===== src/rtl/project_pkg.sv =====
// Shared types and defaults for the multi-cycle sequencer of the 8-bit core.
package project_pkg;

    typedef enum logic [2:0] {
        ST_IDLE   = 3'd0,
        ST_FETCH  = 3'd1,
        ST_DECODE = 3'd2,
        ST_IMM    = 3'd3,
        ST_EXEC   = 3'd4,
        ST_MEM    = 3'd5,
        ST_WB     = 3'd6,
        ST_HALT   = 3'd7
    } e_seq_state;

    localparam int unsigned ACK_TIMEOUT_DEF = 15;
    localparam int unsigned CNT_W_DEF       = 16;
    localparam int unsigned WDOG_W          = 8;

endpackage


===== src/rtl/seq_watchdog.sv =====
// Memory-ack watchdog: counts consecutive unacknowledged request cycles and
// pulses timeout_o on the cycle the count reaches ACK_TIMEOUT.
module seq_watchdog
    import project_pkg::*;
#(
    parameter int unsigned ACK_TIMEOUT = ACK_TIMEOUT_DEF
) (
    input  logic clk,
    input  logic rst_n,
    input  logic clr_i,
    input  logic en_i,
    output logic timeout_o
);

    localparam logic [WDOG_W-1:0] LAST = WDOG_W'(ACK_TIMEOUT - 1);

    logic [WDOG_W-1:0] cnt_q, cnt_d;

    assign timeout_o = en_i && !clr_i && (cnt_q == LAST);

    always_comb begin
        cnt_d = cnt_q;
        if (clr_i || timeout_o) begin
            cnt_d = '0;
        end else if (en_i) begin
            cnt_d = cnt_q + 1'b1;
        end
    end

    always_ff @(posedge clk or negedge rst_n) begin
        if (!rst_n) begin
            cnt_q <= '0;
        end else begin
            cnt_q <= cnt_d;
        end
    end

endmodule


===== src/rtl/multicycle_sequencer.sv =====
// Phase sequencer for the 8-bit core: shares one memory port between fetch,
// immediate fetch and load/store, and gates decode signals into phase strobes.
//
// state  | meaning
// IDLE   | out of reset, one dead cycle
// FETCH  | read opcode at PC into IR
// DECODE | decode settles, no strobes
// IMM    | read trailing immediate byte at PC
// EXEC   | ALU / branch resolve
// MEM    | data load or store at ALU address
// WB     | register-file write
// HALT   | parked; bus error or halt request
module multicycle_sequencer
    import project_pkg::*;
#(
    parameter int unsigned ACK_TIMEOUT = ACK_TIMEOUT_DEF,
    parameter int unsigned CNT_W       = CNT_W_DEF
) (
    input  logic             clk,
    input  logic             rst_n,
    input  logic             ctl_reg_wr,
    input  logic             ctl_mem_wr,
    input  logic             ctl_mem_to_reg,
    input  logic             ctl_pc_src,
    input  logic             ctl_rimm,
    input  logic             halt_i,
    input  logic             mem_ack,
    output logic             mem_req,
    output logic             mem_we,
    output logic             addr_sel,
    output logic             ir_we,
    output logic             imm_we,
    output logic             pc_inc,
    output logic             pc_load,
    output logic             reg_we,
    output logic             halted,
    output logic             bus_err,
    output logic [2:0]       state_o,
    output logic [CNT_W-1:0] retired
);

    e_seq_state       state_q, state_d;
    logic             pending_q, pending_d;
    logic             bus_err_q, bus_err_d;
    logic [CNT_W-1:0] retired_q, retired_d;
    logic             timeout;
    logic             halt_now;
    logic             mem_done;
    logic             retire;

    // A fetch may only yield to halt before its request has gone out.
    assign halt_now = halt_i && !pending_q;
    assign mem_done = mem_req && mem_ack;

    seq_watchdog #(
        .ACK_TIMEOUT(ACK_TIMEOUT)
    ) u_wdog (
        .clk      (clk),
        .rst_n    (rst_n),
        .clr_i    (!mem_req || mem_ack),
        .en_i     (mem_req),
        .timeout_o(timeout)
    );

    always_ff @(posedge clk or negedge rst_n) begin
        if (!rst_n) begin
            state_q   <= ST_IDLE;
            pending_q <= 1'b0;
            bus_err_q <= 1'b0;
            retired_q <= '0;
        end else begin
            state_q   <= state_d;
            pending_q <= pending_d;
            bus_err_q <= bus_err_d;
            retired_q <= retired_d;
        end
    end

    always_comb begin
        state_d = state_q;
        case (state_q)
            ST_IDLE:   state_d = halt_i ? ST_HALT : ST_FETCH;
            ST_FETCH: begin
                if (halt_now || timeout) state_d = ST_HALT;
                else if (mem_done)       state_d = ST_DECODE;
            end
            ST_DECODE: state_d = ctl_rimm ? ST_IMM : ST_EXEC;
            ST_IMM: begin
                if (timeout)       state_d = ST_HALT;
                else if (mem_done) state_d = ST_EXEC;
            end
            ST_EXEC: begin
                if (ctl_mem_wr || ctl_mem_to_reg) state_d = ST_MEM;
                else if (ctl_pc_src)              state_d = ST_FETCH;
                else if (ctl_reg_wr)              state_d = ST_WB;
                else                              state_d = ST_FETCH;
            end
            ST_MEM: begin
                if (timeout)       state_d = ST_HALT;
                else if (mem_done) state_d = (ctl_mem_to_reg && !ctl_mem_wr) ? ST_WB : ST_FETCH;
            end
            ST_WB:     state_d = ST_FETCH;
            ST_HALT: begin
                if (!halt_i && !bus_err_q) state_d = ST_FETCH;
            end
            default:   state_d = ST_IDLE;
        endcase

        pending_d = mem_req && !mem_ack && !timeout;
        bus_err_d = bus_err_q || timeout;
        retire    = (state_d == ST_FETCH) &&
                    ((state_q == ST_EXEC) || (state_q == ST_MEM) || (state_q == ST_WB));
        retired_d = retired_q + {{(CNT_W-1){1'b0}}, retire};
    end

    always_comb begin
        mem_req  = 1'b0;
        mem_we   = 1'b0;
        addr_sel = 1'b0;
        ir_we    = 1'b0;
        imm_we   = 1'b0;
        pc_inc   = 1'b0;
        pc_load  = 1'b0;
        reg_we   = 1'b0;
        halted   = 1'b0;
        case (state_q)
            ST_FETCH: begin
                mem_req = !halt_now;
                ir_we   = !halt_now && mem_ack;
                pc_inc  = !halt_now && mem_ack;
            end
            ST_IMM: begin
                mem_req = 1'b1;
                imm_we  = mem_ack;
                pc_inc  = mem_ack;
            end
            ST_EXEC:  pc_load = ctl_pc_src && !(ctl_mem_wr || ctl_mem_to_reg);
            ST_MEM: begin
                mem_req  = 1'b1;
                addr_sel = 1'b1;
                mem_we   = ctl_mem_wr;
            end
            ST_WB:    reg_we = 1'b1;
            ST_HALT:  halted = 1'b1;
            default: ;
        endcase
    end

    assign bus_err = bus_err_q;
    assign state_o = state_q;
    assign retired = retired_q;

endmodule


===== config.mk =====
export PLATFORM = asap7
export DESIGN_NAME = multicycle_sequencer
export DESIGN_NICKNAME = d
export VERILOG_FILES = /design/src/rtl/project_pkg.sv /design/src/rtl/seq_watchdog.sv /design/src/rtl/multicycle_sequencer.sv
export SDC_FILE = /design/constraint.sdc
export NUM_CORES = 1
export LEC_CHECK = 0
export ABC_AREA = 1
export BUFFER_PORTS_ARGS = -buffer_cell BUFx3_ASAP7_75t_R
export CAP_MARGIN = 20
export CELL_PAD_IN_SITES_DETAIL_PLACEMENT = 1
export CELL_PAD_IN_SITES_GLOBAL_PLACEMENT = 1
export CORE_ASPECT_RATIO = 0.9
export CORE_UTILIZATION = 40
export CORNER = TC
export CTS_CLUSTER_DIAMETER = 50
export DETAILED_ROUTE_END_ITERATION = 10
export PLACE_DENSITY = 0.86
export SETUP_SLACK_MARGIN = 20.0
export SYNTH_ARGS = -nofsm -noshare
export SYNTH_HDL_FRONTEND = slang
export SYNTH_SLANG_ARGS = --single-unit

===== constraint.sdc =====
# times in ps, capacitances in fF
create_clock -name clk -period 420 [get_ports clk]
set_input_delay 0 -clock clk [delete_from_list [all_inputs] [get_ports clk]]
set_output_delay 0 -clock clk [all_outputs]
set_load 1 [all_outputs]

==> results of run 1 <==
==> logic make-up after synthesis <==
group                     count (synthesis)
DFF                                      29
xor gates and xnor gates                 12
other                                     1
and+or+nand+nor                         104
buffers and inverters                    39
AOI/OAI and AO/OA                        17
==> through the flow <==
stage | hold slack, ps | setup slack, ps | utilization [%] | instance area [um2]
6_report | 5.02 | 35.2 | 51.3 | 35.8
5_1_grt | 3.36 | 21.8 | 51.3 | 35.8
4_1_cts | 4.46 | 21.0 | 50.9 | 35.5
3_5_place_dp | 14.0 | 28.1 | 49.4 | 34.5
3_3_place_gp | 14.8 | 34.0 | 49.4 | 34.5
2_1_floorplan | -21.2 | 68.4 | - | 30.0
==> worst max-delay path, stage by stage, from the launching register on <==
cell and delay [ps]:
DFFASRHQNx1 91, BUFx6f 31, INVx5 10, NOR3x2 20, NOR2x2 18, NAND2x2 21, NAND2x2 13, OAI21x1 26
NOR3x2 33, NAND3x2 40, NOR3x1 21, XOR2x2 37
==> registers in the layout (all words and copies together), names as in the netlist <==
name and flops:
pending_q 1, u_wdog.cnt_q 8, bus_err 1, state_o 3, retired 16
==> synthesized netlist by cell type, drive strengths merged <==
| master | instances | area, um2 |
|---|---|---|
| NOR3 | 9 | 1.71 |
| AND3 | 13 | 1.14 |
| OAI21 | 6 | 0.700 |
| OA21 | 2 | 0.204 |
| TIEHI | 1 | 0.0437 |
| OR2 | 1 | 0.0875 |
| OR3 | 4 | 0.350 |
| AND2 | 12 | 1.11 |
| DFFASRHQN | 29 | 11.0 |
| AOI21 | 5 | 0.583 |
| INV | 35 | 1.71 |
| XOR2 | 12 | 1.92 |
| AO21 | 3 | 0.262 |
| AOI211 | 1 | 0.175 |
| AND4 | 1 | 0.102 |
| BUF | 4 | 0.714 |
| NAND3 | 7 | 1.52 |
| NOR2 | 32 | 3.09 |
| NAND2 | 25 | 2.36 |
==> cell type report <==
| class | instances | share of cell area, % |
|---|---|---|
| tap | 58 | 4.72 |
| sequential | 29 | 30.7 |
| timing repair buffer | 48 | 11.8 |
| tie | 29 | 3.54 |
| clock buffer | 7 | 1.71 |
| multi-input combinational | 133 | 42.8 |
| inverter | 35 | 4.76 |
==> report_power, final <==
part / internal (mW) / leakage (nW) / switching (mW)
sequential: 0.0820 / 4.63 / 0.0117
clock: 0.0223 / 0.648 / 0.0268
combinational: 0.0987 / 21.7 / 0.133
==> repair_timing <==
item                                    4_1_cts  5_1_grt
hold buffers                                  6        0
hold endpoints to repair                     31        0
endpoints found under the setup margin        0        5
setup buffers                                 0        2
==> how the worst max path moves through the flow <==
stage	startpoint	endpoint	slack, ps	cells past startpoint
floorplan	state_o[1]$_DFF_PN0_	retired[12]$_DFF_PN0_	68	12
global placement	state_o[1]$_DFF_PN0_	retired[13]$_DFF_PN0_	34	11
detailed placement	state_o[1]$_DFF_PN0_	retired[14]$_DFF_PN0_	28	11
CTS	state_o[1]$_DFF_PN0_	retired[14]$_DFF_PN0_	21	11
global route	state_o[1]$_DFF_PN0_	retired[14]$_DFF_PN0_	22	11
finish	state_o[1]$_DFF_PN0_	retired[13]$_DFF_PN0_	35	11
==> per-layer routing <==
metal / up-vias / GRT usage (%)
M3: 55 / 11.3
M5: 0 / 2.53
M6: 0 / 0
M2: 1001 / 12.0
M4: 38 / 2.10
M7: - / 0
M1: 742 / -
==> qor.txt, run 1 <==
status: finished, final reports clean
area fraction in compound gates after synthesis: 6.69%
Max Cap Violations: 0
Max VDD drop: 0.00250 V
hold crit path type: input port to flip-flop
Vias/cell: 5.42
Avg Cell Area, Syn: 0.142 um2
Synth Instances: 202
Max Slew Vio Count: 0
synthesized cell area: 28.8 um2
Fmax achieved: 2600 MHz
Setup TNS: 0 ps
xor and xnor area share after synthesis: 6.69%
Finish-stage setup viols: 0
data required time of the worst path: 453 ps
maximum fanout along the worst path: 7
die width: 10.9 um
average wire per standard cell: 1.45 um
Final min period: 385 ps
number of cells upsized or downsized after cts: 0
hold depth: 5
Routed Antenna Nets: 0
layout cell share with drive strength beyond 1: 35.9%
register bit total from synthesis: 29
placed insts: 324
Finished Layout Cells: 339
most common cell after layout, fill and taps aside: BUFx3
Layout fillers: 503
vias in the first global route: 1830
R2R cell count: 11
multi-input logic area: 15.3 um2
critical path arrival: 418 ps
Slew Limit Headroom: 58.5%
CTS tree: built
Worst-Skew Late Latency: 50 ps
final net count: 290
adder-cell area share of the yosys netlist: 0%
DPL Wire Length: 400 um
commonest non-fill, non-tap cells in the layout: BUFx3, INVx1, DFFASRHQNx1, TIEHIx1, NOR2x1
Worst Hold Path EP: state_o[0]$_DFF_PN0_
drt first pass iters: 4
Reg area: 11.0 um2
M4 Wirelength: 20 um
Ys Warns: 1
Worst-path clk slew: 27 ps
IO Port Bufs: 37
synth unique cells: 28
sequential share of the synthesized area: 38.2%
uppermost routed layer: M5
Tcrit/Tclk final: 91.6%
Clock Skew: 4.28 ps
RR Startpoint: state_o[1]$_DFF_PN0_
antenna cells: 0
growth of design area from synthesis to finish: 24.5%
Starting Density: 41.2%
crit path launch type: flip-flop
maximum root-to-sink buffer count: 2
num rows: 29
total power: 0.375 mW
Slew @ Worst Pin: 133 ps
largest net degree at the start of global routing: 30
Tot GR Track Use: 5.71%
unrepaired setup endpoints after global routing: false
Worst Path Class, Setup: flip-flop to flip-flop
I/O Pins: 38
Setup crit end kind: flip-flop
leakage power: 26.9 nW
PD cells: 10500 nW/um2
r2r setup slk: 35 ps
Die Y: 10.0 um
first-pass GRT wire length: 805 um
CORE AREA: 69.8 um2
Hold Fails Final Rpt: 0
largest family of logic cells by synthesized area: simple AND/OR/NAND/NOR gates
detailed-route via count: 1836
clock root cell: BUFx2
Hold Crit Start: ctl_reg_wr
Iteration-0 DRC Markers: 25
CTS buffer count: 5
drt total wl: 492 um
routed wl M3: 248 um
CTS H-tree depth: 2
clock sink total: 29
gr ovfl total: 0
total die area: 110 um2
reg2reg end: retired[13]$_DFF_PN0_
Simple-Gate Fraction of Synth Area: 39.8%
DRT M2 WL: 196 um
DRC viols: 0
Routability Congestion: 0.567
Note: power is estimated with default switching activity, not from simulation.
==> inputs of run 2 (changes only) <==
- ABC_CLOCK_PERIOD_IN_PS: unset -> 420
- HOLD_SLACK_MARGIN: unset -> 6.0
==> run 2 against run 1 <==
Effect of this change:
- combinational power hardly changed
- worst setup slack better by 0.15 ps
- die area stayed put
- critical path depth stayed put
- critical endpoint unchanged
- clock-buffer cell count stayed put
- clock skew is 0.098 ps lower
- largest cell class unchanged
- core utilization is 0.21 points higher
- largest power group unchanged
==> qor.txt, run 2 (synthesized netlist as in run 1, its figures left out) <==
Tot GR Track Use: 5.71% (-0.0065 points)
detailed-route via count: 1848 (+0.65%)
hold crit path type: input port to flip-flop
commonest non-fill, non-tap cells in the layout: BUFx3, INVx1, DFFASRHQNx1, TIEHIx1, NOR2x1
DRC viols: 0 (unchanged)
status: finished, final reports clean
Clock Skew: 4.18 ps (-0.0975 ps)
unrepaired setup endpoints after global routing: false
Slew @ Worst Pin: 133 ps (-0.303 ps)
Setup crit end kind: flip-flop
die width: 10.9 um (unchanged)
PD cells: 10500 nW/um2 (+0.39%)
Hold Fails Final Rpt: 0 (unchanged)
growth of design area from synthesis to finish: 25.0%
maximum root-to-sink buffer count: 2 (unchanged)
Vias/cell: 5.42 (about the same)
max reg flops: 16 (unchanged)
Finish-stage setup viols: 0 (unchanged)
Tcrit/Tclk final: 91.6% (about the same)
Setup TNS: 0 ps (unchanged)
CORE AREA: 69.8 um2 (unchanged)
num rows: 29 (unchanged)
final net count: 292 (+0.69%)
CTS H-tree depth: 2 (unchanged)
largest net degree at the start of global routing: 30 (unchanged)
Worst-path clk slew: 27 ps (about the same)
Final min period: 385 ps (-0.149 ps)
average wire per standard cell: 1.44 um (-0.59%)
data required time of the worst path: 453 ps (about the same)
Starting Density: 41.2% (unchanged)
total power: 0.378 mW (+0.80%)
vias in the first global route: 1837 (+0.38%)
crit path launch type: flip-flop
drt total wl: 492 um (unchanged)
most common cell after layout, fill and taps aside: BUFx3
Die Y: 10.0 um (unchanged)
Max Cap Violations: 0 (unchanged)
Fmax achieved: 2600 MHz (about the same)
placed insts: 324 (unchanged)
Worst Path Class, Setup: flip-flop to flip-flop
drt first pass iters: 4 (unchanged)
Finished Layout Cells: 341 (+0.59%)
CTS buffer count: 5 (unchanged)
total die area: 110 um2 (unchanged)
clock root cell: BUFx2
Placement Setup Slack: 28.1 ps (unchanged)
clock sink total: 29 (unchanged)
DPL Wire Length: 400 um (unchanged)
leakage power: 27.1 nW (+0.51%)
IO Port Bufs: 37 (unchanged)
Routed Antenna Nets: 0 (unchanged)
maximum fanout along the worst path: 7 (unchanged)
placed cell areas: 34.5 um2 (unchanged)
I/O Pins: 38 (unchanged)
Iteration-0 DRC Markers: 34 (+36%)
Max Slew Vio Count: 0 (unchanged)
Max VDD drop: 0.00251 V (+0.34%)
final instance area: 36.0 um2 (+0.41%)
layout cell share with drive strength beyond 1: 36.4% (+0.45 points)
Worst-Skew Late Latency: 50 ps (about the same)
Routability Congestion: 0.567 (unchanged)
antenna cells: 0 (unchanged)
min setup slack post-route: 35.3 ps (+0.149 ps)
gr ovfl total: 0 (unchanged)
Slew Limit Headroom: 58.6% (+0.095 points)
critical path arrival: 417 ps (about the same)
CTS tree: built
first-pass GRT wire length: 804 um (-0.12%)
## run 2: layout make-up
cell class,count,area [um2]
repair buffers,50,4.37
flip-flops and latches,29,11.0
clock buffers,7,0.612
well taps,58,1.69
inverters,35,1.71
fillers,501,33.8
multi-input cells,133,15.3
tie cells,29,1.27
## run 2: where the power goes
part | switching [mW] | leakage [nW] | internal (mW)
clock network | 0.0268 | 0.648 | 0.0223
logic | 0.134 | 21.8 | 0.101
registers | 0.0117 | 4.63 | 0.0821
total | 0.172 | 27.1 | 0.206
## run 2: worst paths after layout
check                                         to  slack [ps]  cells past startpoint                 start
setup / recovery           retired[13]$_DFF_PN0_          35                     11  state_o[1]$_DFF_PN0_
hold / removal                 bus_err$_DFF_PN0_           8                      5               mem_ack
setup reg to reg           retired[13]$_DFF_PN0_          35                     11  state_o[1]$_DFF_PN0_
hold reg to reg                bus_err$_DFF_PN0_          64                      1     bus_err$_DFF_PN0_
max in group asynchronous   retired[3]$_DFF_PN0_         375                      4                 rst_n
min in group asynchronous  retired[13]$_DFF_PN0_          12                      4                 rst_n
## run 2: repair_timing
item / 4_1_cts / 5_1_grt
gates resized for setup: 0 / 0
hold buffers: 8 / 0
endpoints found under the hold margin: 33 / 0
endpoints found under the setup margin: 0 / 5
setup buffers: 0 / 2
## run 2: critical path: stages (launching register included)
cell,delay (ps)
DFFASRHQNx1,91
BUFx6f,31
INVx5,10
NOR3x2,20
NOR2x2,18
NAND2x2,21
NAND2x2,13
OAI21x1,26
NOR3x2,33
NAND3x2,40
NOR3x1,21
XOR2x2,37
## run 2: per-stage QoR
step	util [%]	hold WS [ps]
after global placement	49.4	14.8
after floorplan	-	-21.2
final	51.5	7.70
after detailed placement	49.4	14.0
after CTS	51.1	6.93
after global routing	51.5	7.39
## run 2: routing by layer
metal / GRT usage, % / up-vias / wire length (um) / share of wire, %
M7: 0 / - / 0 / 0
M6: 0 / 0 / 0 / 0
M5: 2.49 / 0 / 27 / 5.5
M4: 2.10 / 38 / 20 / 4.1
M3: 11.3 / 58 / 248 / 50
M2: 12.0 / 1006 / 195 / 40
M1: - / 746 / - / -
